File: src/rtl/mem_port_arbiter.sv
// Shares one fixed-latency memory port between I-fetch and D load/store; each access takes LAT+3 cycles, ack in E+2+LAT.
// Requesters hold req until their one-cycle ack; the ungranted side simply keeps waiting with req held.
module mem_port_arbiter #(
    parameter int LAT  = 2,
    parameter int PRIO = 0,
    parameter int AW   = 32
) (
    input  logic          clk,
    input  logic          rst,
    input  logic          i_req,
    input  logic [AW-1:0] i_addr,
    output logic [31:0]   i_rdata,
    output logic          i_ack,
    input  logic          d_req,
    input  logic          d_we,
    input  logic [3:0]    d_be,
    input  logic [AW-1:0] d_addr,
    input  logic [31:0]   d_wdata,
    output logic [31:0]   d_rdata,
    output logic          d_ack,
    output logic          m_en,
    output logic          m_we,
    output logic [3:0]    m_be,
    output logic [AW-1:0] m_addr,
    output logic [31:0]   m_wdata,
    input  logic [31:0]   m_rdata,
    output logic          viol
);

    typedef enum logic [1:0] {IDLE, ISSUE, WAIT, DONE} state_t;

    typedef struct packed {
        logic          side_d;
        logic          we;
        logic [3:0]    be;
        logic [AW-1:0] addr;
        logic [31:0]   wdata;
    } acc_t;

    state_t     state;
    state_t     state_nxt;
    acc_t       acc;
    acc_t       grant_acc;
    logic [3:0] cnt;
    logic       last_d;
    logic       grant_d;
    logic       wait_last;
    logic       granted_req;

    // Round-robin ties go to the side that did not win last; fixed mode always favours D.
    always_comb begin
        grant_d = d_req && (!i_req || (PRIO == 0) || !last_d);
        grant_acc.side_d = grant_d;
        grant_acc.we     = grant_d && d_we;
        grant_acc.be     = grant_d ? d_be    : 4'hF;
        grant_acc.addr   = grant_d ? d_addr  : i_addr;
        grant_acc.wdata  = grant_d ? d_wdata : 32'h0;
    end

    assign wait_last   = (cnt == 4'd1);
    assign granted_req = acc.side_d ? d_req : i_req;

    assign m_be    = acc.be;
    assign m_addr  = acc.addr;
    assign m_wdata = acc.wdata;

    always_ff @(posedge clk or negedge rst) begin
        if (!rst) begin
            state <= IDLE;
        end else begin
            state <= state_nxt;
        end
    end

    always_comb begin
        state_nxt = state;
        m_en      = 1'b0;
        m_we      = 1'b0;
        i_ack     = 1'b0;
        d_ack     = 1'b0;
        case (state)
            IDLE: begin
                if (i_req || d_req) begin
                    state_nxt = ISSUE;
                end
            end
            ISSUE: begin
                m_en      = 1'b1;
                m_we      = acc.we;
                state_nxt = WAIT;
            end
            WAIT: begin
                if (wait_last) begin
                    state_nxt = DONE;
                end
            end
            DONE: begin
                i_ack     = !acc.side_d;
                d_ack     = acc.side_d;
                state_nxt = IDLE;
            end
            default: state_nxt = IDLE;
        endcase
    end

    always_ff @(posedge clk or negedge rst) begin
        if (!rst) begin
            acc     <= '0;
            cnt     <= 4'd0;
            last_d  <= 1'b1;
            i_rdata <= 32'h0;
            d_rdata <= 32'h0;
            viol    <= 1'b0;
        end else begin
            case (state)
                IDLE: begin
                    if (i_req || d_req) begin
                        acc <= grant_acc;
                    end
                end
                ISSUE: begin
                    cnt <= 4'(LAT);
                end
                WAIT: begin
                    cnt <= cnt - 4'd1;
                    if (wait_last && !acc.we) begin
                        if (acc.side_d) begin
                            d_rdata <= m_rdata;
                        end else begin
                            i_rdata <= m_rdata;
                        end
                    end
                end
                DONE: begin
                    last_d <= acc.side_d;
                end
                default: ;
            endcase
            // Dropping req mid-access is flagged but the access still runs to its ack.
            if ((state == ISSUE || state == WAIT) && !granted_req) begin
                viol <= 1'b1;
            end
        end
    end

endmodule
File: config.mk
export PLATFORM = asap7
export DESIGN_NAME = mem_port_arbiter
export DESIGN_NICKNAME = d
export VERILOG_FILES = /design/src/rtl/mem_port_arbiter.sv
export SDC_FILE = /design/constraint.sdc
export NUM_CORES = 1
export LEC_CHECK = 0
export BUFFER_PORTS_ARGS = -buffer_cell BUFx2_ASAP7_75t_R
export CAP_MARGIN = 20
export CORE_MARGIN = 1
export CORE_UTILIZATION = 40
export CORNER = TC
export DETAILED_ROUTE_END_ITERATION = 10
export HOLD_SLACK_MARGIN = 10.0
export PLACE_DENSITY = 0.69
export SYNTH_ARGS = -nofsm -noshare
export SYNTH_HDL_FRONTEND = slang
export SYNTH_SLANG_ARGS = --single-unit
File: constraint.sdc
# times in ps, capacitances in fF
create_clock -name clk -period 290 [get_ports clk]
set_input_delay 14.5 -clock clk [delete_from_list [all_inputs] [get_ports clk]]
set_output_delay 14.5 -clock clk [all_outputs]
set_load 1 [all_outputs]
# ---- Yosys cells after proc, flatten, opt, wreduce, memory -nomap -nowiden
# Index checks and enable logic that the tools add are counted.
# Widths: inputs -> output; s select.
dict set report classes {
  eq_ne 6
  muxes 12
  bitwise_logic 1
  addsub 1
  n_reduce_logical 14
}
# op count
set op_table {}
lappend op_table {{$mux 32} 2}
lappend op_table {{$pmux 2 s4} 1}
lappend op_table {{$pmux 4 s2} 1}
lappend op_table {{$reduce_and 3->1} 2}
lappend op_table {{$mux 1} 5}
lappend op_table {{$eq 2x2->1 const B} 2}
lappend op_table {{$eq 4x1->1 const B} 1}
lappend op_table {{$mux 2} 2}
lappend op_table {{$mux 4} 1}
lappend op_table {{$ne 2x2->1 const B} 2}
lappend op_table {{$reduce_and 2->1} 2}
lappend op_table {{$sub 4x1->4 const B} 1}
lappend op_table {{$logic_and 1x1->1} 3}
lappend op_table {{$logic_not 1->1} 3}
lappend op_table {{$eq 2x1->1 const B} 1}
lappend op_table {{$logic_not 2->1} 1}
lappend op_table {{$logic_or 1x1->1} 2}
lappend op_table {{$reduce_bool 2->1} 1}
lappend op_table {{$not 1->1} 1}
dict set report word_totals {
  wordCells 44
  output_inout_bits 137
  reg_bits 141
  inputBits 137
}

# ---- Logic depth before layout (Yosys ltp)
# Gate-level depths: netlist (run 1).
dict set report logic_depth {
  depth_word 3
  depth_mapped 6
  depth_no_buf 4
}

# ---- Least setup slack after synthesis (run 1)
# OpenSTA, ideal clock, no wires.
dict set report synth_timing {
  kind {reg-to-reg}
  from {register cnt[0]}
  to {register d_rdata[0]}
  t_arrival_ps 235.9
  required_time_ps 271.2
  setup_ps 18.8
  path_stages_with_launch 7
  path_slack_ps 35.4
  cell_sequence {DFFASRHQNx1 OR2x2 OR5x1 BUFx6f BUFx12f NAND2x1 OA21x2}
}
dict set report synth_via {
  elab_chain_cells 3
}
# item line_no
set synth_lines {}
lappend synth_lines {{start: declaration} 44} ;# logic [3:0] cnt;
lappend synth_lines {{start signal: assignment} 122} ;# cnt <= 4'(LAT);
lappend synth_lines {{start signal: assignment} 125} ;# cnt <= cnt - 4'd1;
lappend synth_lines {{$eq 4x1->1} 60} ;# assign wait_last = (cnt == 4'd1);
lappend synth_lines {{$logic_and 1x1->1} 126} ;# if (wait_last && !acc.we) begin
lappend synth_lines {{$reduce_and 3->1 (no line)} --}
lappend synth_lines {{end signal: assignment} 128} ;# d_rdata <= m_rdata;
lappend synth_lines {{end: declaration} 19} ;# output logic [31:0] d_rdata,
# Every way passes these cells.
# A chain may end at the register's enable or synchronous reset.

# ---- Worst setup path after layout (run 1)
dict set report layout_timing {
  from {register state[1]}
  to {register i_rdata[2]}
}
dict set report layout_via {
  elab_chain_cells 2
}
# item line_no
set layout_lines {}
lappend layout_lines {{start: declaration} 40} ;# state_t state;
lappend layout_lines {{start signal: assignment} 71} ;# state <= state_nxt;
lappend layout_lines {{$eq 2x2->1} 115} ;# case (state)
lappend layout_lines {{$reduce_and 3->1 (no line)} --}
lappend layout_lines {{end signal: assignment} 130} ;# i_rdata <= m_rdata;
lappend layout_lines {{end: declaration} 12} ;# output logic [31:0] i_rdata,
# Every way passes these cells.

==> results of run 1 <==
==> worst max-delay path by stage <==
stage	startpoint	slack [ps]	endpoint	cells past startpoint
after global routing	state[1]	-0.6	i_rdata[11]	7
after global placement	state[0]	28	m_addr[12]	4
after detailed placement	state[1]	25	d_rdata[25]	5
after CTS	state[0]	11	m_we	4
after floorplan	cnt[0]	35	d_rdata[0]	6
final	state[1]	7	i_rdata[2]	7
==> metrics by stage <==
stage,utilization [%],setup WS [ps]
after floorplan,-,35.4
after global placement,49.7,27.9
after detailed placement,49.7,25.5
after CTS,58.8,10.9
after global routing,66.7,-0.621
final,66.7,7.46
==> cell families after synthesis <==
family / share of synthesized area (%)
simple gates: 10.5
flops: 52.9
buf+inv: 17.2
compound gates: 19.1
xor+xnor: 0.318
other cells: 0.0433
==> per-layer routing <==
| layer | routed length, um | global-route usage, % |
|---|---|---|
| M4 | 443 | 4.97 |
| M6 | 0 | 0 |
| M5 | 145 | 3.23 |
| M7 | 0 | 0 |
| M2 | 972 | 20.9 |
| M3 | 1550 | 17.5 |
==> power by group through the flow <==
stage,Clock (mW),Combinational [mW],Sequential [mW]
after global placement,0,1.15,1.12
final,0.538,1.44,1.11
after CTS,0.543,1.34,1.10
after detailed placement,0,1.16,1.12
after global routing,0.561,1.51,1.13
after floorplan,0,0.885,1.10
==> critical path: cells and delay by family (launching register included) <==
family | cells | cell delay (ps)
simple gates | 3 | 83
compound gates | 1 | 25
buf+inv | 3 | 87
flops | 1 | 68
==> sequential cells by signal (all words and copies together) (netlist names) <==
register	cells
i_rdata	32
cnt	4
state	2
m_be	4
m_wdata	32
m_addr	32
acc	2
d_rdata	32
viol	1
==> placed cells by master, fill, tap and decap left out, drive strengths merged <==
master       n
OR2          2
TIEHI      141
AO32        34
XOR2         2
NAND2       66
OA211       32
AND3         3
AND2         4
AND4         3
BUF        825
OA21        36
NOR2        36
INV        187
AOI22        4
OAI21        1
OR3          5
DFFASRHQN  141
OR5          1
AOI21       33
AO21        38
==> timing repair <==
action | CTS | global route
setup buffers | 0 | 1
hold endpoints to repair | 183 | 107
hold buffers | 242 | 269
resized for setup | 0 | 2
endpoints found under the setup margin | 0 | 4
==> cell type report <==
cell class              count  area [um2]
inverters                 179        7.84
clock inverters             8       0.714
fillers                  1086        82.4
repair buffers            804        59.5
well taps                 116        3.38
clock buffers              21        4.13
multi-input cells         300        30.2
tie cells                 141        6.17
flip-flops and latches    141        53.5
==> impl_metrics.json, run 1 <==
{
  "ys_ff_latch": 141,
  "drtIter0Drc": 204,
  "die_w_um": 17.9,
  "cts_tree": "built",
  "pwr-share-seq_pct": 36.0,
  "clkTransAtPathRegs_ps": 15,
  "worstMarginPinSlew_ps": 233,
  "dpl-instance-area_um2": 123,
  "drive_gt1_share_pct": 57.2,
  "viasPerCell": 5.92,
  "syn_area_um2": 101,
  "grt_usage_pct": 9.38,
  "syn-mean-instance-area_um2": 0.138,
  "grt_max_degree": 98,
  "antennaDiodeCount": 0,
  "switching_share_pct": 34.2,
  "synth_area_leaders": "DFFASRHQNx1 53%, INVx1 7.8%, BUFx2 6.8%",
  "ys_types": 25,
  "hp-class": "in -> reg",
  "routed_wl_mm": 3.11,
  "cp-start-kind": "flop",
  "ir_drop_mv": 7.81,
  "finalPower_mw": 3.09,
  "placed_cells": 1169,
  "maxCapViolCount": 0,
  "cp.required_ps": 364,
  "p_switching_mw": 1.06,
  "p_comb_share_pct": 46.5,
  "clock-root-buffer": "BUFx4",
  "synth_top_area_share_pct": 52.9,
  "grt_pass1_wl_mm": 3.94,
  "wl_per_cell_um": 1.82,
  "area_growth_pct": 63.7,
  "detail-route-antenna-nets": 0,
  "dpl.hpwl_mm": 1.64,
  "grt.overflow.total": 0,
  "synth_ff_type": "DFFASRHQNx1",
  "io_pins": 274,
  "slew_viol_final": 0,
  "timing.rr.start": "state[1]",
  "die-area_um2": 320,
  "rrSetupSlack_ps": 7,
  "hold_depth": 7,
  "max_freq_mhz": 3540,
  "initial_core_util_pct": 40.8,
  "num-nets-final": 1721,
  "p_per_area_nw_per_um2": 18700,
  "cp_common_cell": "NOR2x1",
  "seq_area_frac_synth_pct": 52.9,
  "crit_slowest_cell": "DFFASRHQNx1",
  "cp_max_fo": 28,
  "worstHoldEndpoint": "m_be[0]",
  "reg2reg_depth": 7,
  "min_period_ps": 283,
  "die_y_um": 17.9,
  "synth_top_area_cell": "DFFASRHQNx1",
  "yosys-top-cells-count": "179 x INVx1, 141 x DFFASRHQNx1, 94 x BUFx2",
  "final_area_um2": 165,
  "insertion_delay_ps": 82,
  "vias": 10124,
  "power_frac_clock_pct": 17.4,
  "htreeDepth": 4,
  "fin_skew_ps": 4.22,
  "maxSlewHeadroom_pct": 27.3,
  "cts-buffers-inserted": 17,
  "outcome": "completed",
  "cp_cell_sequence": "BUFx3 > NOR2x1 > AND4x2 > BUFx10 > NOR2x1 > AO21x1 > BUFx2",
  "leakagePower_nw": 122,
  "worstReg2RegEnd": "i_rdata[2]",
  "critPathArrivalTime_ps": 356,
  "setup_tns_ps": 0,
  "yosysWarnings": 1,
  "grt_pass1_vias": 8081,
  "critPathMaxStageDelay_ps": 68,
  "hold_start": "d_be[0]",
  "instances_no_fill": 1710,
  "cts.sinks": 141,
  "crit_path_end_kind": "flop",
  "finalSetupViolCount": 0,
  "core_area_um2": 248,
  "num_rows": 58,
  "dr.pass1.iters": 4,
  "whs_ps": 16.5,
  "syn_inst": 730,
  "place_congestion": 0.552,
  "synth.most_common_cell": "INVx1",
  "hold_viol": 0,
  "critical_path_class": "reg -> reg",
  "io_buffers": 273,
  "drc": 0,
  "fin_crit_sh_pct": 97.4,
  "cts_buffer_depth": 2,
  "internal-power_mw": 2.03,
  "async_flop_share_pct": 100
}
(Power assumes the default switching activity.)
==> inputs of run 2 (changes only) <==
--- a/config.mk
+++ b/config.mk
@@ -13,6 +13,7 @@
 export DETAILED_ROUTE_END_ITERATION = 10
 export HOLD_SLACK_MARGIN = 10.0
 export PLACE_DENSITY = 0.69
+export RECOVER_POWER = 100
 export SYNTH_ARGS = -nofsm -noshare
 export SYNTH_HDL_FRONTEND = slang
 export SYNTH_SLANG_ARGS = --single-unit
==> impl_metrics.json, run 2 (synthesis results as in run 1) <==
{
  "grt_usage_pct": 9.38,
  "slew_viol_final": 0,
  "cts_tree": "built",
  "setup_tns_ps": 0,
  "fin_skew_ps": 4.22,
  "drc": 0,
  "hold_depth": 7,
  "drive_gt1_share_pct": 57.2,
  "place_congestion": 0.552,
  "dr.pass1.iters": 4,
  "core_area_um2": 248,
  "cts.sinks": 141,
  "leakagePower_nw": 122,
  "die_y_um": 17.9,
  "routed_wl_mm": 3.12,
  "initial_core_util_pct": 40.8,
  "final_common_cell": "BUFx2",
  "max_freq_mhz": 3540,
  "critPathArrivalTime_ps": 357,
  "detail-route-antenna-nets": 0,
  "m2_length_um": 979,
  "clkTransAtPathRegs_ps": 16,
  "reg2reg_depth": 7,
  "min_period_ps": 283,
  "fin_crit_sh_pct": 97.5,
  "die_w_um": 17.9,
  "timing.rr.start": "state[1]",
  "p_per_area_nw_per_um2": 18700,
  "wl_m4_um": 443,
  "final_cell_mix": "790 x BUFx2, 178 x INVx1, 141 x DFFASRHQNx1, 141 x TIEHIx1, 66 x NAND2x1",
  "critical_path_class": "reg -> reg",
  "maxSlewHeadroom_pct": 27.2,
  "instances_no_fill": 1710,
  "finalPower_mw": 3.09,
  "worstHoldEndpoint": "m_be[0]",
  "hold_viol": 0,
  "crit_path_end_kind": "flop",
  "dpl-instance-area_um2": 123,
  "outcome": "completed",
  "wl_per_cell_um": 1.82,
  "cp.required_ps": 364,
  "hp-class": "in -> reg",
  "final_area_um2": 165,
  "drtIter0Drc": 204,
  "area_growth_pct": 63.4,
  "wl_m3_mm": 1.55,
  "worstMarginPinSlew_ps": 233,
  "htreeDepth": 4,
  "cp-start-kind": "flop",
  "cp_max_fo": 28,
  "num_rows": 58,
  "num-nets-final": 1721,
  "hold_start": "d_be[0]",
  "dpl.hpwl_mm": 1.64,
  "io_buffers": 273,
  "finalSetupViolCount": 0,
  "io_pins": 274,
  "grt_max_degree": 98,
  "vias": 10118,
  "ir_drop_mv": 7.81,
  "clock-root-buffer": "BUFx4",
  "rrSetupSlack_ps": 7,
  "antennaDiodeCount": 0,
  "die-area_um2": 320,
  "grt_pass1_wl_mm": 3.94,
  "placed_cells": 1169,
  "insertion_delay_ps": 82,
  "viasPerCell": 5.92,
  "maxCapViolCount": 0,
  "final_util_pct": 66.6,
  "cts_buffer_depth": 2,
  "grt.overflow.total": 0,
  "cts-buffers-inserted": 17,
  "worstReg2RegEnd": "i_rdata[2]",
  "grt_pass1_vias": 8081
}
[run 2: worst max path at each step]
stage          startpoint          end  slack (ps)
2_1_floorplan      cnt[0]   d_rdata[0]          35
3_3_place_gp     state[0]   m_addr[12]          28
3_5_place_dp     state[1]  d_rdata[25]          25
4_1_cts          state[0]         m_we          11
5_1_grt          state[1]  i_rdata[11]        -0.8
6_report         state[1]   i_rdata[2]           7
[run 2: where the power goes]
| group | total [mW] | internal, mW | switching [mW] |
|---|---|---|---|
| logic | 1.43 | 0.798 | 0.636 |
| registers | 1.11 | 0.927 | 0.187 |
| clock network | 0.538 | 0.306 | 0.232 |
[run 2: layout make-up]
class | count | area [um2]
Clock buffer | 21 | 4.13
Fill cell | 1090 | 82.7
Tap cell | 116 | 3.38
Inverter | 179 | 7.84
Multi-Input combinational cell | 300 | 30.2
Clock inverter | 8 | 0.714
Tie cell | 141 | 6.17
Sequential cell | 141 | 53.5
Timing Repair Buffer | 804 | 59.2
[run 2: metrics by stage]
step | setup WS (ps) | hold slack (ps)
after detailed placement | 25.5 | 37.0
after global routing | -0.817 | 14.4
final | 7.35 | 16.0
after CTS | 10.9 | -44.6
after floorplan | 35.4 | -6.66
after global placement | 27.9 | 36.7
[run 2: repair_timing]
action | CTS | global route
hold buffers | 242 | 269
setup endpoints to repair | 0 | 4
gates resized for setup | 0 | 2
endpoints found under the hold margin | 183 | 107
setup buffers | 0 | 1
[run 2: worst max-delay path, cell delays in order (launching register included)]
cell and delay, ps:
DFFASRHQNx1 68, BUFx3 34, NOR2x1 19, AND4x2 46
BUFx10 32, NOR2x1 18, AO21x1 25, BUFx2 20
[run 2: routing by layer]
metal | up-vias | track usage (%) | part of all wire, %
M2 | 5262 | 20.9 | 31
M7 | - | 0 | 0
M5 | 0 | 3.23 | 4.6
M6 | 0 | 0 | 0
M1 | 3775 | - | -
M3 | 927 | 17.5 | 50
M4 | 154 | 4.97 | 14
==> inputs of run 3 (changes only) <==
--- a/config.mk
+++ b/config.mk
@@ -14,6 +14,8 @@
 export HOLD_SLACK_MARGIN = 10.0
 export PLACE_DENSITY = 0.69
 export RECOVER_POWER = 100
+export REMOVE_ABC_BUFFERS = 1
+export SLEW_MARGIN = 30
 export SYNTH_ARGS = -nofsm -noshare
 export SYNTH_HDL_FRONTEND = slang
 export SYNTH_SLANG_ARGS = --single-unit
==> impl_metrics.json, run 3 (synthesis results as in run 1) <==
{
  "fin_crit_sh_pct": 101,
  "p_per_area_nw_per_um2": 19400,
  "insertion_delay_ps": 84,
  "setup_slack_ps": -2.43,
  "routed_wl_mm": 3.39,
  "dr.pass1.iters": 4,
  "vias": 10470,
  "drive_gt1_share_pct": 58.2,
  "drc": 0,
  "outcome": "finished with violations",
  "m2_length_mm": 1.02,
  "crit_path_end_kind": "flop",
  "place_congestion": 0.560,
  "drtIter0Drc": 319,
  "num_rows": 58,
  "cts-buffers-inserted": 17,
  "hp-class": "in -> reg",
  "clock-root-buffer": "BUFx4",
  "wl_m4_um": 582,
  "cp.required_ps": 353,
  "p_switching_mw": 1.13,
  "critical_path_class": "reg -> reg",
  "cp-start-kind": "flop",
  "worstMarginPinSlew_ps": 183,
  "wl_m3_mm": 1.66,
  "die_w_um": 17.9,
  "rsz0062_at_grt": "true",
  "final_cell_mix": "788 x BUFx2, 178 x INVx1, 141 x DFFASRHQNx1, 141 x TIEHIx1, 55 x NAND2x1",
  "whs_ps": 13.5,
  "initial_core_util_pct": 40.8,
  "grt_pass1_vias": 8354,
  "cts_buffer_depth": 2,
  "clkTransAtPathRegs_ps": 16,
  "io_pins": 274,
  "power_frac_clock_pct": 17.3,
  "core_area_um2": 248,
  "io_buffers": 273,
  "cts.sinks": 141,
  "cts_tree": "built",
  "slew_viol_final": 0,
  "maxSlewHeadroom_pct": 42.9,
  "num-nets-final": 1730,
  "antennaDiodeCount": 0,
  "critPathArrivalTime_ps": 355,
  "grt_max_degree": 65,
  "min_period_ps": 292,
  "max_freq_mhz": 3420,
  "setup_tns_ps": -12.2,
  "grt_pass1_wl_mm": 4.19,
  "pwr-share-seq_pct": 34.6,
  "ir_drop_mv": 7.91,
  "cp_max_fo": 16,
  "grt.overflow.total": 0,
  "finalSetupViolCount": 8,
  "final_common_cell": "BUFx2",
  "instances_no_fill": 1721,
  "area_growth_pct": 66.5,
  "dpl.hpwl_mm": 1.75,
  "htreeDepth": 4,
  "hold_viol": 0,
  "maxCapViolCount": 0,
  "internal-power_mw": 2.12,
  "switching_share_pct": 34.7,
  "violations": "negative setup slack",
  "viasPerCell": 6.08,
  "grt_usage_pct": 10.0,
  "wl_per_cell_um": 1.97,
  "p_comb_share_pct": 48.1,
  "placed_cells": 1168,
  "die-area_um2": 320,
  "die_y_um": 17.9,
  "fin_skew_ps": 5.32,
  "detail-route-antenna-nets": 0,
  "leakagePower_nw": 128
}
## run 3: cell count changes in the layout (fill, tap and decap cells not counted), moves of 2 or more
cell	before	now
BUFx12f	0	2
BUFx6f	5	3
BUFx16f	0	2
NAND2x1	66	55
BUFx3	7	14
BUFx2	790	788
NAND2x2	0	11
## run 3: worst paths after layout
check,end,cells past startpoint,startpoint,slack [ps]
min reg2reg,m_addr[0],1,m_addr[0],57
max in group asynchronous,m_addr[22],7,rst,167
min in group asynchronous,d_rdata[12],6,rst,36
min,viol,6,i_req,13
max reg2reg,d_rdata[17],7,state[1],-2
max,d_rdata[17],7,state[1],-2
## run 3: area by class of cell
| cell class | instances | area [um2] |
|---|---|---|
| fillers | 988 | 79.6 |
| clock inverters | 10 | 1.15 |
| repair buffers | 813 | 61.2 |
| flip-flops and latches | 141 | 53.5 |
| multi-input cells | 300 | 30.8 |
| inverters | 179 | 7.84 |
| clock buffers | 21 | 4.16 |
| well taps | 116 | 3.38 |
| tie cells | 141 | 6.17 |
## run 3: routing by layer
layer  global-route usage (%)  part of all wire, %
M7                          0                    0
M6                          0                    0
M5                       2.93                  3.9
M4                       6.49                   17
M3                       18.3                   49
M2                       22.2                   30
## run 3: worst max-delay path: stages (launching register included)
cell and delay (ps):
DFFASRHQNx1 67, BUFx3 28, OR2x2 23, OR5x2 62, BUFx6f 26, BUFx16f 24
NAND2x2 12, OA21x2 23
## run 3: what timing repair did
action | in CTS | in global routing
setup endpoints to repair | 0 | 17
hold endpoints to repair | 185 | 98
hold buffers | 242 | 270
setup buffers | 0 | 7
gates resized for setup | 0 | 19
## run 3: stage by stage
step | area, um2 | util (%) | setup WS (ps) | power [mW]
after global routing | 168 | 67.9 | -7.25 | 3.35
after CTS | 146 | 59.0 | 6.42 | 3.02
after floorplan | 97.6 | - | -158 | 1.82
final | 168 | 67.9 | -2.43 | 3.25
after global placement | 123 | 49.7 | 20.1 | 2.27
after detailed placement | 123 | 49.7 | 15.2 | 2.29
## run 3: power groups by stage
stage | combinational (mW) | sequential, mW | clock, mW
CTS | 1.34 | 1.11 | 0.569
global route | 1.63 | 1.14 | 0.583
global placement | 1.16 | 1.12 | 0
detailed placement | 1.17 | 1.12 | 0
floorplan | 0.708 | 1.11 | 0
finish | 1.57 | 1.13 | 0.563
